<file path="src/rtl/guess_sequencer.sv">
// guess_sequencer
// Game sequencer for a handwritten 4-digit "Bulls and Cows" style guessing game.
// The player selects one of four display slots, draws a digit that an external
// classifier recognises, and presses Enter. A legal guess has four distinct
// digits 0-9. It is scored against the latched secret over four cycles,
// one slot per cycle, to give A (right digit, right place) and B
// (right digit, wrong place) counts.
//
// Ports:
//   clk, rst        - rising-edge clock, asynchronous active-high reset
//   secret          - secret number, slot k = secret[4k+3:4k]
//   secret_valid    - level, secret is stable and legal (sampled in IDLE only)
//   digit_pulse     - one-cycle slot-select pulses, bit k selects slot k
//   enter_pulse     - one-cycle Enter button pulse
//   clear_pulse     - one-cycle Clear button pulse
//   recog_valid     - one-cycle pulse, recog_digit is valid
//   recog_digit     - digit from the handwriting classifier
//   signal          - displayed guess, 4'hF in a slot means blank
//   active_digits   - one-hot highlight of the selected slot, 0 = none
//   border_disable  - suppresses slot borders while scoring / after a win
//   canvas_clear    - one-cycle pulse wiping the drawing canvas
//   entry_error     - one-cycle pulse, Enter rejected
//   result_valid    - one-cycle pulse, a_cnt / b_cnt updated
//   a_cnt, b_cnt    - score of the last guess
//   guess_cnt       - number of scored guesses, saturating at 15
//   win             - level, last guess scored 4A
module guess_sequencer (
  input  logic        clk,
  input  logic        rst,
  input  logic [15:0] secret,
  input  logic        secret_valid,
  input  logic [3:0]  digit_pulse,
  input  logic        enter_pulse,
  input  logic        clear_pulse,
  input  logic        recog_valid,
  input  logic [3:0]  recog_digit,
  output logic [15:0] signal,
  output logic [3:0]  active_digits,
  output logic        border_disable,
  output logic        canvas_clear,
  output logic        entry_error,
  output logic        result_valid,
  output logic [2:0]  a_cnt,
  output logic [2:0]  b_cnt,
  output logic [3:0]  guess_cnt,
  output logic        win
);

  typedef enum logic [2:0] {
    IDLE,
    SELECT,
    DRAW,
    CHECK,
    RESULT,
    WIN
  } state_t;

  state_t      state;
  logic [15:0] secret_q;
  logic [1:0]  sel;
  logic [1:0]  idx;

  logic [3:0]  digit_onehot;
  logic [1:0]  digit_slot;
  logic [3:0]  guess_slot;
  logic [3:0]  secret_slot;
  logic        in_secret;
  logic        recog_ok;
  logic        guess_ok;

  // A guess is legal when every slot holds 0-9 and no two slots repeat.
  function automatic logic guess_legal(input logic [15:0] g);
    logic ok;
    ok = 1'b1;
    for (int i = 0; i < 4; i++) begin
      if (g[4*i +: 4] > 4'd9) ok = 1'b0;
      for (int j = i + 1; j < 4; j++) begin
        if (g[4*i +: 4] == g[4*j +: 4]) ok = 1'b0;
      end
    end
    return ok;
  endfunction

  // Isolate the lowest set bit so simultaneous slot presses pick the lowest slot.
  assign digit_onehot = digit_pulse & (~digit_pulse + 4'd1);

  // Encode that one-hot slot as an index used to address the display nibble.
  always_comb begin
    digit_slot = 2'd0;
    if (digit_pulse[0])      digit_slot = 2'd0;
    else if (digit_pulse[1]) digit_slot = 2'd1;
    else if (digit_pulse[2]) digit_slot = 2'd2;
    else if (digit_pulse[3]) digit_slot = 2'd3;
  end

  // Slot under test during scoring, and whether that guess digit occurs anywhere
  // in the secret (only consulted when it is not an exact positional match).
  assign guess_slot  = signal[{idx, 2'b00} +: 4];
  assign secret_slot = secret_q[{idx, 2'b00} +: 4];
  assign in_secret   = (guess_slot == secret_q[3:0])  || (guess_slot == secret_q[7:4]) ||
                       (guess_slot == secret_q[11:8]) || (guess_slot == secret_q[15:12]);
  assign recog_ok    = recog_valid && (recog_digit <= 4'd9);
  assign guess_ok    = guess_legal(signal);

  // Main game FSM. All outputs are registered here. The one-cycle pulses
  // default low and are raised only on the edge that starts their cycle.
  // In SELECT/DRAW the if/else chain gives clear > enter > digit > recog,
  // so lower-priority inputs arriving in the same cycle are simply dropped.
  always_ff @(posedge clk or posedge rst) begin
    if (rst) begin
      state          <= IDLE;
      signal         <= 16'hFFFF;
      active_digits  <= 4'd0;
      a_cnt          <= 3'd0;
      b_cnt          <= 3'd0;
      guess_cnt      <= 4'd0;
      idx            <= 2'd0;
      sel            <= 2'd0;
      secret_q       <= 16'd0;
      win            <= 1'b0;
      border_disable <= 1'b0;
      canvas_clear   <= 1'b0;
      entry_error    <= 1'b0;
      result_valid   <= 1'b0;
    end else begin
      canvas_clear <= 1'b0;
      entry_error  <= 1'b0;
      result_valid <= 1'b0;
      case (state)
        IDLE: begin
          if (secret_valid) begin
            secret_q  <= secret;
            guess_cnt <= 4'd0;
            a_cnt     <= 3'd0;
            b_cnt     <= 3'd0;
            state     <= SELECT;
          end
        end
        SELECT, DRAW: begin
          if (clear_pulse) begin
            canvas_clear <= 1'b1;
            if (state == SELECT) signal <= 16'hFFFF;
            else                 signal[{sel, 2'b00} +: 4] <= 4'hF;
          end else if (enter_pulse) begin
            if (guess_ok) begin
              active_digits  <= 4'd0;
              canvas_clear   <= 1'b1;
              a_cnt          <= 3'd0;
              b_cnt          <= 3'd0;
              idx            <= 2'd0;
              border_disable <= 1'b1;
              state          <= CHECK;
            end else begin
              entry_error <= 1'b1;
            end
          end else if (|digit_pulse) begin
            active_digits <= digit_onehot;
            sel           <= digit_slot;
            state         <= DRAW;
          end else if (state == DRAW && recog_ok) begin
            signal[{sel, 2'b00} +: 4] <= recog_digit;
          end
        end
        CHECK: begin
          if (guess_slot == secret_slot) a_cnt <= a_cnt + 3'd1;
          else if (in_secret)            b_cnt <= b_cnt + 3'd1;
          idx <= idx + 2'd1;
          // The score is complete on this edge, so RESULT presents it together
          // with result_valid and the updated guess count.
          if (idx == 2'd3) begin
            state        <= RESULT;
            result_valid <= 1'b1;
            if (guess_cnt != 4'd15) guess_cnt <= guess_cnt + 4'd1;
          end
        end
        RESULT: begin
          if (a_cnt == 3'd4) begin
            win   <= 1'b1;
            state <= WIN;
          end else begin
            signal         <= 16'hFFFF;
            border_disable <= 1'b0;
            state          <= SELECT;
          end
        end
        WIN: begin
          if (clear_pulse) begin
            win            <= 1'b0;
            signal         <= 16'hFFFF;
            canvas_clear   <= 1'b1;
            border_disable <= 1'b0;
            state          <= IDLE;
          end
        end
        default: state <= IDLE;
      endcase
    end
  end

endmodule
</file>
<file path="config.mk">
export PLATFORM = ihp-sg13g2
export DESIGN_NAME = guess_sequencer
export DESIGN_NICKNAME = d
export VERILOG_FILES = /design/src/rtl/guess_sequencer.sv
export SDC_FILE = /design/constraint.sdc
export NUM_CORES = 1
export LEC_CHECK = 0
export ABC_AREA = 1
export ABC_CLOCK_PERIOD_IN_PS = 1450
export BUFFER_PORTS_ARGS = -buffer_cell sg13g2_buf_2
export CAP_MARGIN = 20
export CORE_ASPECT_RATIO = 2
export CORE_MARGIN = 20
export CORE_UTILIZATION = 45
export CTS_CLUSTER_SIZE = 8
export DETAILED_ROUTE_END_ITERATION = 7
export PLACE_DENSITY = 0.68
export SETUP_SLACK_MARGIN = 0.02
export SLEW_MARGIN = 20
export SYNTH_ARGS = -nofsm -noshare
export SYNTH_HDL_FRONTEND = slang
export SYNTH_SLANG_ARGS = --single-unit
</file>
<file path="constraint.sdc">
create_clock -name clk -period 1.45 [get_ports clk]
set_input_delay 0.0725 -clock clk [delete_from_list [all_inputs] [get_ports clk]]
set_output_delay 0.0725 -clock clk [all_outputs]
set_load 0.005 [all_outputs]
</file>
======== Word level (Yosys, flattened, before mapping) ========
Index checks and enable logic that the tools add are counted.
word-level totals
  input port bits ......................... 30
  register bits after elaboration ......... 58
cells by class
  order comparisons ....................... 5
  reductions and logical operators ........ 25
  $add $sub $neg .......................... 6
  eq/ne operators ......................... 37
  mux-type cells .......................... 72
  bitwise operators ....................... 4
  shifts and indexed selects .............. 5
operator list
  cell                     count
  $mux 16                  7
  $pmux 16 s3              1
  $mux 3                   15
  $eq 4x4->1               11
  $bwmux 16                2
  $shiftx 16x5->4          2
  $mux 1                   26
  $mux 4                   6
  $ne 2x2->1 const B       12
  $reduce_and 6->1         4
  $pmux 3 s3               2
  $gt 4x4->1 const B       4
  $reduce_and 4->1         4
  $shift 4x6->16 const A   1
  $shiftx 4x6->16          1
  $shiftx 4x6->16 const A  1
  $ne 3x3->1 const B       5
  $pmux 3 s5               1
  $mux 2                   7
  $eq 3x3->1 const B       3
  $add 4x1->4 const B      2
  $pmux 4 s2               1
  $reduce_bool 2->1        4
  $reduce_and 7->1         1
  other kinds (23)         31

======== Longest topological paths before layout ========
  depth in word-level cells ............... 15
  depth in mapped cells ................... 17
  depth with buffers taken out ............ 16

======== Worst setup path before layout ========
No wires, ideal clock.
  path kind ............................... reg2reg
  from .................................... register idx[1]
  to ...................................... register b_cnt[0]
  arrival time ............................ 1.105 ns
  cell stages (with the launch flop) ...... 17
  path slack .............................. 0.227 ns
  setup time .............................. 0.118 ns
  required time ........................... 1.332 ns
  cells stage by stage .................... dfrbpq_1 > inv_8 > buf_8 > nand3_1 > buf_1 > nand2_2 > nand2_1 > nand2_2 > nand2_2 > nor2_2 > nor2_2 > nand2_2 > nand2_2 > nand2_2 > nand2_2 > nand2_2 > nand2_2
between the ends
  word-level cells in the longest chain between the ends .. 7
RTL lines
  what                            RTL line  source
  start: declaration              61        logic [1:0] idx;
  start signal: assignment        167       idx <= idx + 2'd1;
  $shiftx 16x5->4                 98        assign guess_slot = signal[{idx, 2'b00} +: 4];
  $eq 4x4->1                      100       assign in_secret = (guess_slot == secret_q[3:0]) || (guess_slot == secret_q[7:4]) ||
  $logic_or 1x1->1 (2 in a row)   100
  $logic_or 1x1->1                101       (guess_slot == secret_q[11:8]) || (guess_slot == secret_q[15:12]);
  $ne 2x2->1 (no line)            -
  $reduce_and 7->1 (no line) (*)  -
  end signal: assignment          166       else if (in_secret) b_cnt <= b_cnt + 3'd1;
  end: declaration                44        output logic [2:0] b_cnt,
Every way passes the cells marked *; elsewhere a longest branch is shown, timed or not.
A chain may end at the register's enable or synchronous reset.

======== Final worst setup path ========
  from .................................... register idx[0]
  to ...................................... register b_cnt[1]
Same word-level chain as after synthesis.

==> results.cfg <==
[outcome]
outcome = finished, violations left
violations = max-fanout violations

[detailed_routing]
routed_via_density = 5.715
vias = 3623
drt_iter0_drc = 233
route.metal3.wl_um = 5435
metal2Wirelength_um = 8498
routedWlPerCell_um = 22.99
drtAntennaViolNets = 0
wl_metal4_um = 642
firstDrtPassIters = 5
routed_wl_um = 14580
drc = 0

[yosys]
synth_flop_cell = dfrbpq_1
synth_mux_area_share_pct = 2.265
synth_comb_area_leader = simple AND/OR/NAND/NOR gates
synth_fp_nets = 529
synth_area_per_cell_um2 = 14.45
syn-cell-area_um2 = 7209
synthesis.yosys.warnings = 1
seq_area_frac_synth_pct = 39.42
synth-seq-cells = 58
synth-xor-area-share_pct = 6.645
synth-compound-area-share_pct = 10.27
synth_cells = 499
yosysUniqueCellTypes = 31
synth-simple-area-share_pct = 28.72

[timing]
worst_clock_skew_ns = 0.004916
final-hold-violation-count = 0
setup_viol = 0
hold_ws_ns = 0.04468
drv_fanout = 1
timing.final.crit_share_pct = 97.12
fin_crit_ns = 1.408
clock.fmax_ghz = 0.7101
maxSlewViolCount = 0
worst_slew_pin_slew_ns = 0.2348
rsz0062_at_grt = true
relSlewSlack_pct = 90.64

[layout]
area_growth_pct = 23.21
fill_cells = 886
multi_input_area_um2 = 3460
diodes = 0
fin_cells = 634
seq_area_um2 = 2867
finish.net_count = 660
drive_above_1_share_pct = 29.02

[setup_path]
cp.arrival_ns = 1.58
crit_fanout = 8
cp_cell_sequence = buf_8 > inv_16 > nand2_2 > nor2_1 > nor2_2 > buf_1 > nand3_1 > nand2_2 > nand2_2 > nor2_2 > nor2_2 > nand2_2 > nand2_2 > nand2_2 > nand2_2 > nand2_2 > nand2_2
end_kind = register
critPathLaunch = idx[0]$_DFFE_PP0P_
required_ns = 1.63
cp-start-kind = register
r2r-start = idx[0]$_DFFE_PP0P_
critical_path.top_delay_family = simple AND/OR/NAND/NOR gates
crit_slowest_cell = dfrbpq_2
cp_num_buf_inv = 3
crit_end = b_cnt[1]$_DFFE_PP0P_
cp.depth = 17
rr_worst_depth = 17
reg2reg_slack_ns = 0.04
slowest_delay_ns = 0.22
setup.worst_path.class = register to register
cpMostUsedCell = nand2_2
reg2reg_to = b_cnt[1]$_DFFE_PP0P_

[cts]
clockRootBuffer = buf_8
ctsHtreeMaxLevel = 4
cts_buffer_depth = 2
cts_tree = built
numClockSinks = 58
cts_made_buffers = 17
clk_latency_ns = 0.29
clk_pin_slew_ns = 0.03

[worst_hold_path]
min_path_type = input pin to register

[floorplan]
taps = 0
die_w_um = 129.5
dieArea_um2 = 28360
io_pins = 65
core-area_um2 = 15520
die_h_um = 219.0
start_util_pct = 46.44
num_rows = 46

[power_and_ir_drop]
p_per_area_nw_per_um2 = 1053
leakagePower_nw = 474.4
worst_ir_drop_vdd_mv = 11.60

[place]
numPortBuffers = 64
gp_congestion = 0.5083
dp_hpwl_um = 11680
post-place-cells = 577

[global_routing]
grt_usage_pct = 7.406
grt-ovfl-total = 0
grt_max_degree = 17
grt_pass1_wl_um = 22640
grt_antenna_before_repair = 0
grt_pass1_vias = 3439

[run]
cap_violations = 0
cell usage in the layout, fill, tap and decap left out:
cell and n:
nand4_1 5, buf_4 2, xor2_1 6, a21oi_2 1, and2_1 2, xnor2_1 27
nand2b_1 2, inv_8 1, o21ai_1 44, a21oi_1 26, buf_2 76, nor2b_1 2
mux2_1 9, inv_16 1, inv_1 59, nor2_1 41, nor2_2 22, buf_8 4
buf_1 34, nand3b_1 5, dlygate4sd3_1 22, nor3_2 1, a22oi_1 6, nor2b_2 2
nand2_2 39, dfrbpq_2 14, dfrbpq_1 44, inv_2 5, a21o_1 2, nand2_1 73
nand3_1 31, nor3_1 10, buf_16 16
synth_stat cells (all sizes together) (5+ instances only):
master,instances,area (um2)
inv,60,377.4
nand4,5,54.43
nor2,63,537.1
o21ai,44,399.2
xnor2,27,391.9
buf,25,537.1
nor3,11,107.0
xor2,6,87.09
a21oi,27,250.4
nand3b,5,63.50
a22oi,6,65.09
nand3,31,281.2
dfrbpq,58,2841
mux2,9,163.3
nand2,112,947.1
flip-flops by register name (all words and copies together), names as in the netlist:
name and count:
secret_q 16, signal 16, active_digits 4, guess_cnt 4, a_cnt 3, b_cnt 3
state 3, idx 2, sel 2, border_disable 1, canvas_clear 1, entry_error 1
result_valid 1, win 1
through the flow:
step	TNS (ns)	worst slack [ns]	power (mW)	utilization [%]	instance area, um2
finish	0	0.04181	9.353	57.21	8881
global route	-0.1928	-0.06451	9.934	57.21	8881
CTS	0	0.02527	9.330	56.63	8791
detailed placement	-0.01150	-0.004717	6.943	48.97	7602
global placement	0	0.04075	6.868	48.97	7602
floorplan	0	0.1526	6.416	-	7209
area by class of cell:
| class | count | area share [%] |
|---|---|---|
| multi-input cells | 356 | 38.96 |
| flip-flops and latches | 58 | 32.28 |
| repair buffers | 137 | 15.71 |
| clock buffers | 17 | 8.437 |
| inverters | 60 | 4.249 |
| clock inverters | 6 | 0.3677 |
report_power, final:
group / internal (mW) / switching, mW
sequential: 3.09 / 0.470
clock: 1.66 / 0.614
combinational: 1.56 / 1.96
total: 6.31 / 3.04
worst register-to-register path, stage delays in order, from the launching register on:
cell and delay [ns]:
dfrbpq_2 0.22, buf_8 0.10, inv_16 0.03, nand2_2 0.04, nor2_1 0.05, nor2_2 0.13
buf_1 0.10, nand3_1 0.08, nand2_2 0.05, nand2_2 0.05, nor2_2 0.06, nor2_2 0.04
nand2_2 0.04, nand2_2 0.05, nand2_2 0.05, nand2_2 0.09, nand2_2 0.05, nand2_2 0.04
worst min path at each step:
stage,to,startpoint,cells past startpoint,slack (ns)
floorplan,secret_q[0]$_DFFE_PP0P_,secret[0],2,0.17
global placement,secret_q[2]$_DFFE_PP0P_,secret[2],3,0.24
detailed placement,secret_q[3]$_DFFE_PP0P_,secret[3],3,0.25
CTS,signal[1]$_DFFE_PP1P_,recog_digit[1],4,0.03
global route,signal[10]$_DFFE_PP1P_,recog_digit[2],4,0.03
finish,signal[1]$_DFFE_PP1P_,recog_digit[1],4,0.04
cell families (layout without fill, tap and decap cells):
family / after synthesis / after routing
buf+inv: 85 / 220
flops: 58 / 58
compound gates: 79 / 79
simple gates: 235 / 235
xor+xnor: 33 / 33
mux: 9 / 9
routing by layer:
| metal | up-vias | global-route usage, % | share of wire, % |
|---|---|---|---|
| Metal2 | 1625 | 20.74 | 58 |
| Metal4 | 0 | 0.1459 | 4.4 |
| Metal3 | 96 | 9.846 | 37 |
| Metal5 | - | 0 | 0 |
| Metal1 | 1902 | - | - |
what timing repair did:
action                                  CTS  global route
pin swaps                                 1            10
endpoints found under the setup margin    3            14
cloned                                    0             0
setup buffers                             5             7
hold buffers                             22             0
endpoints found under the hold margin    20             0
gates resized for setup                   1            20
(Power assumes the default switching activity.)
